`src/rtl/tone_sequencer.sv`:
```
// Keypad-to-PWM tone sequencer: debounce presses, queue up to four keys, play them as timed tones.
// Build option TONE_SEQ_REPLACE_EN: a press into a full queue overwrites the newest entry instead of being dropped.
module tone_sequencer #(
    parameter int DEB_CYCLES  = 500000,
    parameter int TONE_CYCLES = 25000000,
    parameter int GAP_CYCLES  = 2500000,
    parameter int N_BASE      = 1000,
    parameter int N_STEP      = 100
) (
    input  logic        clk,
    input  logic        rst,
    input  logic        opr,
    input  logic [3:0]  posT,
    output logic [11:0] n_freq,
    output logic        pwm_en,
    output logic [3:0]  note_pos,
    output logic        busy,
    output logic [2:0]  q_count,
    output logic        overflow
);

    localparam logic [24:0] DEB_LAST  = 25'(DEB_CYCLES - 1);
    localparam logic [24:0] TONE_LAST = 25'(TONE_CYCLES - 1);
    localparam logic [24:0] GAP_LAST  = 25'(GAP_CYCLES - 1);
    localparam logic [11:0] N_RESET   = 12'(N_BASE);

    typedef enum logic [1:0] {S_IDLE, S_LOAD, S_PLAY, S_GAP} state_t;

    logic        r_s1, r_s2, r_deb_lvl, r_press_acc;
    logic [24:0] r_deb_cnt;
    logic [3:0]  r_press_pos;
    logic        w_deb_flip;

    logic [3:0]  r_mem [4];
    logic [1:0]  r_rd_ptr, r_wr_ptr;
    logic [2:0]  r_count;
    logic        r_overflow;
    logic        w_full, w_pop, w_push_ok, w_ovf;
    logic [3:0]  w_head;
    logic [31:0] w_n_calc;
    logic [11:0] w_n_sat;

    state_t      r_state, w_next_state;
    logic [24:0] r_tmr, w_next_tmr;

    // The flip fires on the DEB_CYCLES-th consecutive cycle that s2 disagrees with the debounced level.
    assign w_deb_flip = (r_s2 != r_deb_lvl) && (r_deb_cnt == DEB_LAST);

    always_ff @(posedge clk or negedge rst) begin
        if (!rst) begin
            r_s1        <= 1'b0;
            r_s2        <= 1'b0;
            r_deb_lvl   <= 1'b0;
            r_deb_cnt   <= '0;
            r_press_acc <= 1'b0;
            r_press_pos <= '0;
        end else begin
            r_s1 <= opr;
            r_s2 <= r_s1;
            if (r_s2 == r_deb_lvl) begin
                r_deb_cnt <= '0;
            end else if (w_deb_flip) begin
                r_deb_cnt <= '0;
                r_deb_lvl <= r_s2;
            end else begin
                r_deb_cnt <= r_deb_cnt + 25'd1;
            end
            r_press_acc <= w_deb_flip && r_s2;
            if (w_deb_flip && r_s2) begin
                r_press_pos <= posT;
            end
        end
    end

    assign w_full    = (r_count == 3'd4);
    assign w_head    = r_mem[r_rd_ptr];
    // A pop in the same cycle frees a slot, so a press into a full queue still lands.
    assign w_push_ok = r_press_acc && (!w_full || w_pop);
    assign w_ovf     = r_press_acc && w_full && !w_pop;

    always_ff @(posedge clk or negedge rst) begin
        if (!rst) begin
            for (int i = 0; i < 4; i++) begin
                r_mem[i] <= '0;
            end
            r_rd_ptr   <= '0;
            r_wr_ptr   <= '0;
            r_count    <= '0;
            r_overflow <= 1'b0;
        end else begin
            if (w_push_ok) begin
                r_mem[r_wr_ptr] <= r_press_pos;
                r_wr_ptr        <= r_wr_ptr + 2'd1;
            end
`ifdef TONE_SEQ_REPLACE_EN
            else if (w_ovf) begin
                r_mem[r_wr_ptr - 2'd1] <= r_press_pos;
            end
`endif
            if (w_pop) begin
                r_rd_ptr <= r_rd_ptr + 2'd1;
            end
            case ({w_push_ok, w_pop})
                2'b10:   r_count <= r_count + 3'd1;
                2'b01:   r_count <= r_count - 3'd1;
                default: r_count <= r_count;
            endcase
            r_overflow <= w_ovf;
        end
    end

    assign w_n_calc = 32'(N_BASE) + 32'(N_STEP) * {28'd0, w_head};
    assign w_n_sat  = (w_n_calc > 32'd4095) ? 12'hFFF : w_n_calc[11:0];

    always_ff @(posedge clk or negedge rst) begin
        if (!rst) begin
            r_state <= S_IDLE;
            r_tmr   <= '0;
        end else begin
            r_state <= w_next_state;
            r_tmr   <= w_next_tmr;
        end
    end

    always_comb begin
        w_next_state = r_state;
        w_next_tmr   = r_tmr;
        w_pop        = 1'b0;
        pwm_en       = 1'b0;
        busy         = 1'b1;
        case (r_state)
            S_IDLE: begin
                busy       = 1'b0;
                w_next_tmr = '0;
                if (r_count != 3'd0) begin
                    w_next_state = S_LOAD;
                end
            end
            S_LOAD: begin
                w_pop        = 1'b1;
                w_next_tmr   = '0;
                w_next_state = S_PLAY;
            end
            S_PLAY: begin
                pwm_en = 1'b1;
                if (r_tmr == TONE_LAST) begin
                    w_next_tmr   = '0;
                    w_next_state = S_GAP;
                end else begin
                    w_next_tmr = r_tmr + 25'd1;
                end
            end
            S_GAP: begin
                if (r_tmr == GAP_LAST) begin
                    w_next_tmr   = '0;
                    w_next_state = S_IDLE;
                end else begin
                    w_next_tmr = r_tmr + 25'd1;
                end
            end
            default: begin
                w_next_tmr   = '0;
                w_next_state = S_IDLE;
            end
        endcase
    end

    // Updated only on leaving LOAD, which is the edge PLAY starts, so N is stable for the whole tone.
    always_ff @(posedge clk or negedge rst) begin
        if (!rst) begin
            n_freq   <= N_RESET;
            note_pos <= '0;
        end else if (r_state == S_LOAD) begin
            n_freq   <= w_n_sat;
            note_pos <= w_head;
        end
    end

    assign q_count  = r_count;
    assign overflow = r_overflow;

endmodule

```
`config.mk`:
```
export PLATFORM = asap7
export DESIGN_NAME = tone_sequencer
export DESIGN_NICKNAME = d
export VERILOG_FILES = /design/src/rtl/tone_sequencer.sv
export SDC_FILE = /design/constraint.sdc
export NUM_CORES = 1
export LEC_CHECK = 0
export ABC_AREA = 0
export ABC_CLOCK_PERIOD_IN_PS = 1720
export BUFFER_PORTS_ARGS = -buffer_cell BUFx4_ASAP7_75t_R
export CAP_MARGIN = 20
export CORE_UTILIZATION = 60
export CORNER = WC
export CTS_BUF_LIST = BUFx4_ASAP7_75t_R
export DETAILED_ROUTE_END_ITERATION = 10
export GPL_ROUTABILITY_DRIVEN = 0
export PLACE_DENSITY = 0.8
export RECOVER_POWER = 100
export SLEW_MARGIN = 20
export SYNTH_ARGS = -nofsm -noshare
export SYNTH_HDL_FRONTEND = slang
export SYNTH_SLANG_ARGS = --single-unit
```
`constraint.sdc`:
```
# times in ps, capacitances in fF
create_clock -name clk -period 1720 [get_ports clk]
set_input_delay 258 -clock clk [delete_from_list [all_inputs] [get_ports clk]]
set_output_delay 258 -clock clk [all_outputs]
set_load 10 [all_outputs]
```
==> results of run 1 <==
## metal layers
metal / vias up / GRT usage [%] / routed length (um) / share of wire (%)
M6: 0 / 0 / 0 / 0
M5: 0 / 2.546 / 22 / 1.9
M3: 268 / 18.03 / 592 / 52
M1: 1764 / - / - / -
M7: - / 0 / 0 / 0
M4: 23 / 1.675 / 100 / 8.8
M2: 2637 / 20.65 / 424 / 37
## area by class of cell
| class | instances | share of cell area, % |
|---|---|---|
| clock inverters | 2 | 0.1629 |
| well taps | 80 | 2.896 |
| inverters | 45 | 2.443 |
| tie cells | 99 | 5.376 |
| repair buffers | 29 | 2.805 |
| flip-flops and latches | 97 | 45.65 |
| multi-input cells | 318 | 39.40 |
| clock buffers | 10 | 1.267 |
## cell usage in the layout (no fill, tap or decap), types with 14 or more instances in the layout
cell type	synthesis	layout
AND2x2	18	18
AND3x1	46	46
AND4x1	15	15
BUFx2	18	24
BUFx4	0	15
DFFASRHQNx1	97	97
INVx1	45	45
NAND2x1	59	59
OA211x2	14	14
OA21x2	31	31
OR2x2	21	21
OR3x1	25	25
OR4x1	14	14
TIEHIx1	1	97
XNOR2x2	15	15
## synthesized netlist by cell type, drive strengths merged
master     count
OR2           21
XNOR2         15
MAJ            1
OAI21         11
OR3           25
BUF           20
XOR2           7
OA21          31
OA22           1
AND5           3
DFFASRHQN     97
AO21          13
INV           45
AOI211         1
TIELO          1
TIEHI          1
OR4           14
OA211         14
NAND3          1
OAI22          2
AO22           1
AND4          15
AND2          18
NAND2         59
AO221          1
NOR2          13
OR5            5
AND3          46
## power groups by stage
stage	Clock [mW]	Combinational (mW)	Sequential, mW
2_1_floorplan	0	0.00282	0.0299
3_3_place_gp	0	0.00412	0.0299
3_5_place_dp	0	0.00415	0.0299
4_1_cts	0.0242	0.00415	0.0290
5_1_grt	0.0254	0.00452	0.0289
6_report	0.0236	0.00421	0.0290
## cell families (layout without fill, tap and decap cells)
kind of cell / Yosys count / after routing / synth area share (%)
buffers and inverters: 65 / 86 / 4.873
xor gates and xnor gates: 22 / 22 / 4.893
DFF: 97 / 97 / 50.99
other: 2 / 99 / 0.1213
adders and majority gates: 1 / 1 / 0.1820
and+or+nand+nor: 220 / 220 / 27.70
AOI/OAI and AO/OA: 75 / 75 / 11.24
## per-stage QoR
step / hold slack [ps] / area [um2]
after detailed placement: 68.12 / 79.87
after CTS: 63.28 / 81.02
after floorplan: 67.23 / 76.36
after global placement: 67.28 / 79.87
final: 63.68 / 80.55
after global routing: 66.53 / 80.55
## worst paths after layout
kind	start	end	slack [ps]
max in group asynchronous	rst	r_deb_cnt[0]$_DFF_PN0_	1103
setup / recovery	r_state[1]$_DFFE_PN0P_	pwm_en	1031
min in group asynchronous	rst	note_pos[1]$_DFFE_PN0P_	253
hold reg to reg	r_s1$_DFF_PN0_	r_s2$_DFF_PN0_	64
setup reg to reg	r_tmr[0]$_DFF_PN0_	r_tmr[21]$_DFF_PN0_	1140
hold / removal	r_s1$_DFF_PN0_	r_s2$_DFF_PN0_	64
## worst register-to-register path, stage by stage (launching register included)
cell	delay (ps)
DFFASRHQNx1	122
OR5x1	114
OR4x1	92
OR4x1	89
OR4x1	74
NAND2x1	21
OA211x2	42
## sequential cells by signal (all words and copies together), names as in the netlist
| register | flops |
|---|---|
| overflow | 1 |
| r_deb_cnt | 25 |
| r_tmr | 25 |
| r_s2 | 1 |
| r_rd_ptr | 2 |
| r_press_pos | 4 |
| r_deb_lvl | 1 |
| r_wr_ptr | 2 |
| r_s1 | 1 |
| n_freq | 9 |
| r_mem | 16 |
| q_count | 3 |
| note_pos | 4 |
| r_state | 2 |
| r_press_acc | 1 |
==> impl_metrics.tcl, run 1 <==
set metrics [dict create \
    crit_chain "INVx1 -> AND2x2 -> BUFx2" \
    port_buffers 26 \
    combPwrFrac_pct 7.4 \
    cp.required_ps 1462 \
    cp-start-kind "flop" \
    reg2regPathDepth 6 \
    clk_latency_ps 93 \
    cts_sinks 97 \
    yosys_warnings 1 \
    intPower_mw 0.03779 \
    grt_use_total_pct 8.720 \
    start_util_pct 61.21 \
    cp.depth 3 \
    tightest_slew_ps 409.3 \
    clock_skew_ps 5.983 \
    synth_cell_types 30 \
    ant_nets 0 \
    min_period_ps 688.5 \
    core_um2 117.8 \
    maxSlewHeadroom_pct -27.92 \
    area_delta_synth_final_pct 11.71 \
    multiInputGateArea_um2 31.74 \
    wirelength_um 1139 \
    dieArea_um2 168.0 \
    dr.pass1.iters 3 \
    timing.final.crit_share_pct 40.03 \
    avgSynthCellArea_um2 0.1496 \
    vdd_drop_max_uv 489.3 \
    grt_max_degree 61 \
    fin_cells 680 \
    min_path_type "reg2reg" \
    synth_top_area_share_pct 50.99 \
    setup_ws_ps 1031 \
    whs_path_depth 1 \
    dp_cells 666 \
    cts.path.max_buffers 2 \
    overflow 0 \
    ys_ff_latch 97 \
    yosysTopAreaCell "DFFASRHQNx1" \
    viasPerCell 6.900 \
    antenna_cells 0 \
    fmax_mhz 1452 \
    cts-resized-gates 0 \
    setup_violations 0 \
    setup_tns_ps 0 \
    p_clk_share_pct 41.6 \
    drive_above_1_share_pct 24.83 \
    crit_buf_inv 2 \
    final_hold_viol_count 0 \
    crit_type "reg2out" \
    rsz0062_at_grt "false" \
    hpwl_um 834.1 \
    die_x_um 12.96 \
    ff_latch_area_um2 36.77 \
    hold_buffers 0 \
    numCtsBuffers 9 \
    num_io_pins 29 \
    cp.arrival_ps 431 \
    fp.dieH_um 12.96 \
    htree_num_levels 3 \
    postCtsSetupBuffers 0 \
    violations "slew limit" \
    drc 0 \
    rows 40 \
    pwr-share-seq_pct 51.0 \
    power.total_mw 0.05677 \
    grt_pass1_vias 4345 \
    grt_pass1_wl_um 1948 \
    crit_path_top_delay_cell "DFFASRHQNx1" \
    fill_cells 635 \
    syn-instance-count 482 \
    utilization_pct 68.38 \
    max_stage_delay_ps 143 \
    power_leakage_nw 870.9 \
    crit_family "flip-flops" \
    place_ws_ps 1142 \
    ys_seq_area_share_pct 50.99 \
    path_clk_slew_ps 37 \
    synth_top_cells_by_area "DFFASRHQNx1 (51%), NAND2x1 (7.2%), AND3x1 (5.6%)" \
    drtIter0Drc 100 \
    synth.cell_area_um2 72.11 \
    status "finished, violations left" \
    worstPathMaxFanout 11 \
    vias 4692 \
    finalNetCount 606 \
    maxCapViolCount 0 \
    power.density_nw_per_um2 704.8 \
    cts_tree "done" \
    p_sw_mw 0.01811 \
    wl_per_cell_um 1.675 \
    report.final.slew_viol_count 61 \
    cts_root_buf "BUFx4" \
    cp-end-kind "output pin" \
    sw_frac_of_total_pct 31.90 \
]
(Power assumes the default switching activity.)
==> run 2: changes to the inputs <==
--- a/config.mk
+++ b/config.mk
@@ -5,8 +5,8 @@
 export SDC_FILE = /design/constraint.sdc
 export NUM_CORES = 1
 export LEC_CHECK = 0
-export ABC_AREA = 0
-export ABC_CLOCK_PERIOD_IN_PS = 1720
+export ABC_AREA = 1
+export ABC_CLOCK_PERIOD_IN_PS = 720
 export BUFFER_PORTS_ARGS = -buffer_cell BUFx4_ASAP7_75t_R
 export CAP_MARGIN = 20
 export CORE_UTILIZATION = 60
==> constraint.sdc (replaced) <==
# times in ps, capacitances in fF
create_clock -name clk -period 720 [get_ports clk]
set_input_delay 108 -clock clk [delete_from_list [all_inputs] [get_ports clk]]
set_output_delay 108 -clock clk [all_outputs]
set_load 10 [all_outputs]
==> run 2 against run 1 <==
  * The flow still finishes with violations (slew limit)
  * Hold slack worse by 47 ps
  * Clock skew rose by 1.1 ps
  * Sequential cell count unchanged
  * Non-clock buffer count stayed put
  * Clock power increased to 2.8 times the previous value
  * Sequential power rose by 140%
  * Core utilization decreased by 0.18 points
  * Critical path depth grew 3
  * Global-route usage about the same
  * Largest power group unchanged
==> impl_metrics.tcl, run 2 <==
set metrics [dict create \
    status "finished, violations left" \
    violations "slew limit" \
    drc 0 \
    cp-endpoint "r_tmr[24]$_DFF_PN0_" \
    die_x_um 13.95 \
    cp.required_ps 800 \
    clock_skew_ps 7.077 \
    dr.pass1.iters 3 \
    cp-start-kind "flop" \
    path_clk_slew_ps 45 \
    power.density_nw_per_um2 1555 \
    yosysTopAreaCell "DFFASRHQNx1" \
    route.m3.wl_um 701 \
    core_um2 137.9 \
    pwr-share-seq_pct 48.0 \
    sw_frac_of_total_pct 34.70 \
    cts.path.max_buffers 2 \
    top_regs "r_deb_cnt (25), r_tmr (25), r_mem (16)" \
    dieArea_um2 194.7 \
    start_util_pct 62.16 \
    viasPerCell 6.285 \
    cts_tree "done" \
    wl_m2_um 490 \
    synth.cell_area_um2 85.73 \
    rsz0062_at_grt "false" \
    cts-resized-gates 0 \
    layout_common_cells "NOR2x1 (97), DFFASRHQNx1 (97), TIEHIx1 (97)" \
    synth_top_area_share_pct 42.89 \
    p_sw_mw 0.05076 \
    timing.final.crit_share_pct 84.65 \
    report.final.slew_viol_count 14 \
    fp.dieH_um 13.95 \
    hold_buffers 0 \
    wl_per_cell_um 1.595 \
    maxCapViolCount 0 \
    htree_num_levels 3 \
    yosys-top-cells-count "DFFASRHQNx1 (97), NOR2x1 (91), NAND2x1 (89), INVx1 (74), OAI21x1 (41)" \
    top_layer "M5" \
    setup_violations 0 \
    crit_type "reg2reg" \
    grt_pass1_wl_um 2234 \
    grt_pass1_vias 4828 \
    ant_nets 0 \
    cts_sinks 97 \
    dp_cells 806 \
    min_path_type "in2reg" \
    combPwrFrac_pct 6.8 \
    drive_above_1_share_pct 18.56 \
    yosys_warnings 1 \
    clk_latency_ps 97 \
    grt_max_degree 69 \
    avgSynthCellArea_um2 0.1399 \
    synth_cell_types 36 \
    intPower_mw 0.09454 \
    rows 43 \
    cts_root_buf "BUFx4" \
    port_buffers 26 \
    p_clk_share_pct 45.2 \
    m4_length_um 94 \
    ys_seq_area_share_pct 42.89 \
    maxSlewHeadroom_pct -20.95 \
    wirelength_um 1314 \
    cp-end-kind "flop" \
    min_period_ps 609.5 \
    rr_endpoint "r_tmr[24]$_DFF_PN0_" \
    num_io_pins 29 \
    hpwl_um 1015 \
    synth-async-reset-ratio_pct 100.0 \
    reg2regPathDepth 6 \
    ys_ff_latch 97 \
    syn-instance-count 613 \
    postCtsSetupBuffers 0 \
    numCtsBuffers 9 \
    ff2ff_setup_slack_ps 110 \
    vdd_drop_max_uv 887.9 \
    finalNetCount 740 \
    fill_cells 760 \
    crit_path_start "r_tmr[0]$_DFF_PN0_" \
    area_delta_synth_final_pct 9.728 \
    rr_startpoint "r_tmr[0]$_DFF_PN0_" \
    antenna_cells 0 \
    setup_tns_ps 0 \
    tightest_slew_ps 387.0 \
    synth.most_common_cell "DFFASRHQNx1" \
    fmax_mhz 1641 \
    fin_cells 824 \
    final_hold_viol_count 0 \
    synth_top_cells_by_area "DFFASRHQNx1 (43%), NOR2x1 (9.3%), NAND2x1 (9.1%)" \
    drtIter0Drc 85 \
    worstPathMaxFanout 14 \
    overflow 0 \
    vias 5179 \
    cp.arrival_ps 690 \
    synth-main-ff-cell "DFFASRHQNx1" \
    power_leakage_nw 996.4 \
    grt_use_total_pct 8.706 \
]
run 2: cell families (layout without fill, tap and decap cells):
family	count (synthesis)	after routing	share of synthesized area, %
DFF	97	97	42.89
buffers and inverters	102	130	6.497
and+or+nand+nor	298	298	34.32
AOI/OAI and AO/OA	94	94	12.45
other	2	99	0.1020
xor gates and xnor gates	20	20	3.741
run 2: worst min path at each step:
stage,startpoint,end,slack (ps),cells past startpoint
6_report,opr,r_s1$_DFF_PN0_,17,1
5_1_grt,opr,r_s1$_DFF_PN0_,7,1
4_1_cts,opr,r_s1$_DFF_PN0_,13,1
3_5_place_dp,r_s1$_DFF_PN0_,r_s2$_DFF_PN0_,69,1
3_3_place_gp,r_s1$_DFF_PN0_,r_s2$_DFF_PN0_,67,1
2_1_floorplan,rst,n_freq[3]$_DFFE_PN1P_,65,0
run 2: per-stage QoR:
stage          util [%]  power (mW)  instance area (um2)  hold WS, ps  worst slack (ps)
6_report          68.20      0.1463                94.07        16.85             110.5
4_1_cts           69.13      0.1475                95.35        13.15             191.5
3_5_place_dp      67.85     0.08255                93.59        68.70             193.8
3_3_place_gp      67.85     0.08246                93.59        67.17             205.2
2_1_floorplan         -     0.07911                89.97        65.16             277.7
5_1_grt           68.20      0.1523                94.07        6.913             95.19
run 2: layout make-up:
type	instances	area [um2]	area share, %
multi-input cells	412	42.54	45.23
clock buffers	10	1.021	1.085
inverters	85	3.864	4.107
tie cells	99	4.330	4.603
flip-flops and latches	97	36.77	39.09
clock inverters	6	0.7436	0.7905
well taps	86	2.508	2.666
repair buffers	29	2.289	2.433
run 2: power groups by stage:
stage	combinational (mW)	clock, mW	sequential [mW]
after detailed placement	0.00985	0	0.0727
final	0.00992	0.0661	0.0703
after floorplan	0.00645	0	0.0727
after CTS	0.00986	0.0674	0.0703
after global placement	0.00976	0	0.0727
after global routing	0.0106	0.0715	0.0702
run 2: critical path: stages (launching register included):
cell and delay [ps]:
DFFASRHQNx1 130, NOR2x2 34, NAND2x1 52, NOR3x1 41, AOI21x1 49, NOR2x1 185
NOR3x1 90
run 2: per-layer routing:
layer | global-route usage [%] | up-vias
M7 | 0 | -
M6 | 0 | 0
M5 | 2.641 | 0
M4 | 1.654 | 28
M3 | 18.11 | 236
M2 | 20.14 | 2862
M1 | - | 2053
==> run 3: changes to the inputs <==
--- a/config.mk
+++ b/config.mk
@@ -6,7 +6,7 @@
 export NUM_CORES = 1
 export LEC_CHECK = 0
 export ABC_AREA = 1
-export ABC_CLOCK_PERIOD_IN_PS = 720
+export ABC_CLOCK_PERIOD_IN_PS = 619
 export BUFFER_PORTS_ARGS = -buffer_cell BUFx4_ASAP7_75t_R
 export CAP_MARGIN = 20
 export CORE_UTILIZATION = 60
==> constraint.sdc (replaced) <==
# times in ps, capacitances in fF
create_clock -name clk -period 619 [get_ports clk]
set_input_delay 92.85 -clock clk [delete_from_list [all_inputs] [get_ports clk]]
set_output_delay 92.85 -clock clk [all_outputs]
set_load 10 [all_outputs]
==> run 3 against run 2 <==
  * The flow now finishes without violations
  * Hold slack got worse by 1.1 ps
  * Fmax rose by 11%
  * Non-clock buffer count rose by 6
  * Sequential cell count did not move
  * Combinational power rose by 19%
  * Clock-buffer cell count rose by 1
  * Critical path depth rose by 1
  * Wire length rose by 0.30%
  * Final cell count rose by 0.73%
  * Sequential power rose by 16%
  * Total power rose by 17%
  * Critical path type unchanged
  * Critical endpoint is now r_mem[10]$_DFFE_PN0P_
  * Largest power group unchanged
==> impl_metrics.tcl, run 3 (same netlist as run 2, synthesis figures left out) <==
set metrics [dict create \
    hpwl_um 1044 \
    vias 5236 \
    cts_sinks 97 \
    cp-end-kind "flop" \
    wl_per_cell_um 1.588 \
    drive_above_1_share_pct 19.62 \
    worstPathMaxFanout 17 \
    cp.arrival_ps 613 \
    htree_num_levels 3 \
    maxSlewHeadroom_pct 39.45 \
    crit_chain "INVx1 -> NAND2x2 -> AND3x1 -> NOR2x1 -> AND3x1 -> NAND2x1 -> OAI21x1" \
    finalNetCount 746 \
    crit_buf_inv 1 \
    path_clk_slew_ps 45 \
    start_util_pct 62.16 \
    cp-start-kind "flop" \
    placed_area_um2 94.60 \
    hold_slack_ps 15.72 \
    ant_nets 0 \
    cts.path.max_buffers 2 \
    grt_use_total_pct 8.914 \
    reg2regPathDepth 7 \
    top_regs "r_deb_cnt (25), r_tmr (25), r_mem (16)" \
    rr_endpoint "r_mem[10]$_DFFE_PN0P_" \
    max_stage_delay_ps 120 \
    rows 43 \
    grt_pass1_wl_um 2305 \
    setup_violations 0 \
    vdd_drop_max_uv 990.5 \
    cp.required_ps 683 \
    power_leakage_nw 1008 \
    rr_startpoint "r_state[0]$_DFFE_PN0P_" \
    crit_family "simple AND/OR/NAND/NOR gates" \
    min_period_ps 549.1 \
    clock_skew_ps 7.544 \
    setup_tns_ps 0 \
    wirelength_um 1318 \
    timing.final.crit_share_pct 88.71 \
    die_x_um 13.95 \
    core_um2 137.9 \
    postCtsSetupBuffers 0 \
    tightest_slew_ps 193.8 \
    antenna_cells 0 \
    cts_tree "done" \
    maxCapViolCount 0 \
    hold_buffers 2 \
    cp_common_cell "AND3x1" \
    ff_latch_area_um2 36.77 \
    rsz0062_at_grt "false" \
    min_path_type "in2async" \
    cts_root_buf "BUFx4" \
    fp.dieH_um 13.95 \
    overflow 0 \
    report.final.slew_viol_count 0 \
    finish.instance_area_um2 94.99 \
    viasPerCell 6.308 \
    dr.pass1.iters 4 \
    crit_path_top_delay_cell "DFFASRHQNx1" \
    area_delta_synth_final_pct 10.80 \
    ff2ff_setup_slack_ps 70 \
    power.density_nw_per_um2 1808 \
    fmax_mhz 1821 \
    cts-resized-gates 0 \
    num_io_pins 29 \
    drtIter0Drc 84 \
    fill_cells 737 \
    multiInputGateArea_um2 42.78 \
    drc 0 \
    port_buffers 26 \
    status "complete, no violations" \
    crit_type "reg2reg" \
    numCtsBuffers 9 \
    grt_max_degree 28 \
    layout_common_cells "DFFASRHQNx1 (97), TIEHIx1 (97), NOR2x1 (96)" \
    final_hold_viol_count 0 \
    dieArea_um2 194.7 \
    grt_pass1_vias 4963 \
    clk_latency_ps 97 \
]
-- run 3: cell types whose count changed in the layout (fill, tap and decap cells not counted), sizes merged --
cell     previous run  this run
BUF                39        46
INV                90        88
CKINVDC             1         2
-- run 3: metal layers --
metal | routed length, um | GRT usage (%)
M5 | 24 | 2.492
M2 | 528 | 20.99
M4 | 77 | 1.674
M3 | 687 | 18.42
M6 | 0 | 0
M7 | 0 | 0
-- run 3: worst max-delay path by stage --
| stage | cells past startpoint | slack [ps] | startpoint | end |
|---|---|---|---|---|
| global placement | 6 | 131 | r_state[1]$_DFFE_PN0P_ | q_count[2]$_DFFE_PN0P_ |
| global route | 7 | 48 | r_state[0]$_DFFE_PN0P_ | r_mem[6]$_DFFE_PN0P_ |
| CTS | 7 | 117 | r_state[0]$_DFFE_PN0P_ | r_mem[11]$_DFFE_PN0P_ |
| floorplan | 6 | 177 | q_count[2]$_DFFE_PN0P_ | q_count[2]$_DFFE_PN0P_ |
| finish | 7 | 70 | r_state[0]$_DFFE_PN0P_ | r_mem[10]$_DFFE_PN0P_ |
| detailed placement | 6 | 120 | r_state[1]$_DFFE_PN0P_ | q_count[2]$_DFFE_PN0P_ |
-- run 3: final cells by class --
cell class / instances / area share [%]
Clock inverter: 5 / 0.9210
Tie cell: 99 / 4.559
Inverter: 85 / 4.083
Sequential cell: 97 / 38.71
Multi-Input combinational cell: 412 / 45.03
Tap cell: 86 / 2.640
Clock buffer: 11 / 1.182
Timing Repair Buffer: 35 / 2.870
-- run 3: power breakdown --
group,internal (mW),total (mW),switching [mW]
logic,0.00209,0.0118,0.00887
clock network,0.0288,0.0783,0.0494
registers,0.0811,0.0817,0.000412
-- run 3: per-stage QoR --
step	instances	power (mW)	utilization, %	setup slack, ps
2_1_floorplan	710	0.09186	-	176.7
3_3_place_gp	809	0.09583	68.01	131.4
3_5_place_dp	812	0.09716	68.58	120.1
4_1_cts	830	0.1742	70.14	117.4
5_1_grt	830	0.1787	68.87	47.94
6_report	830	0.1717	68.87	69.91
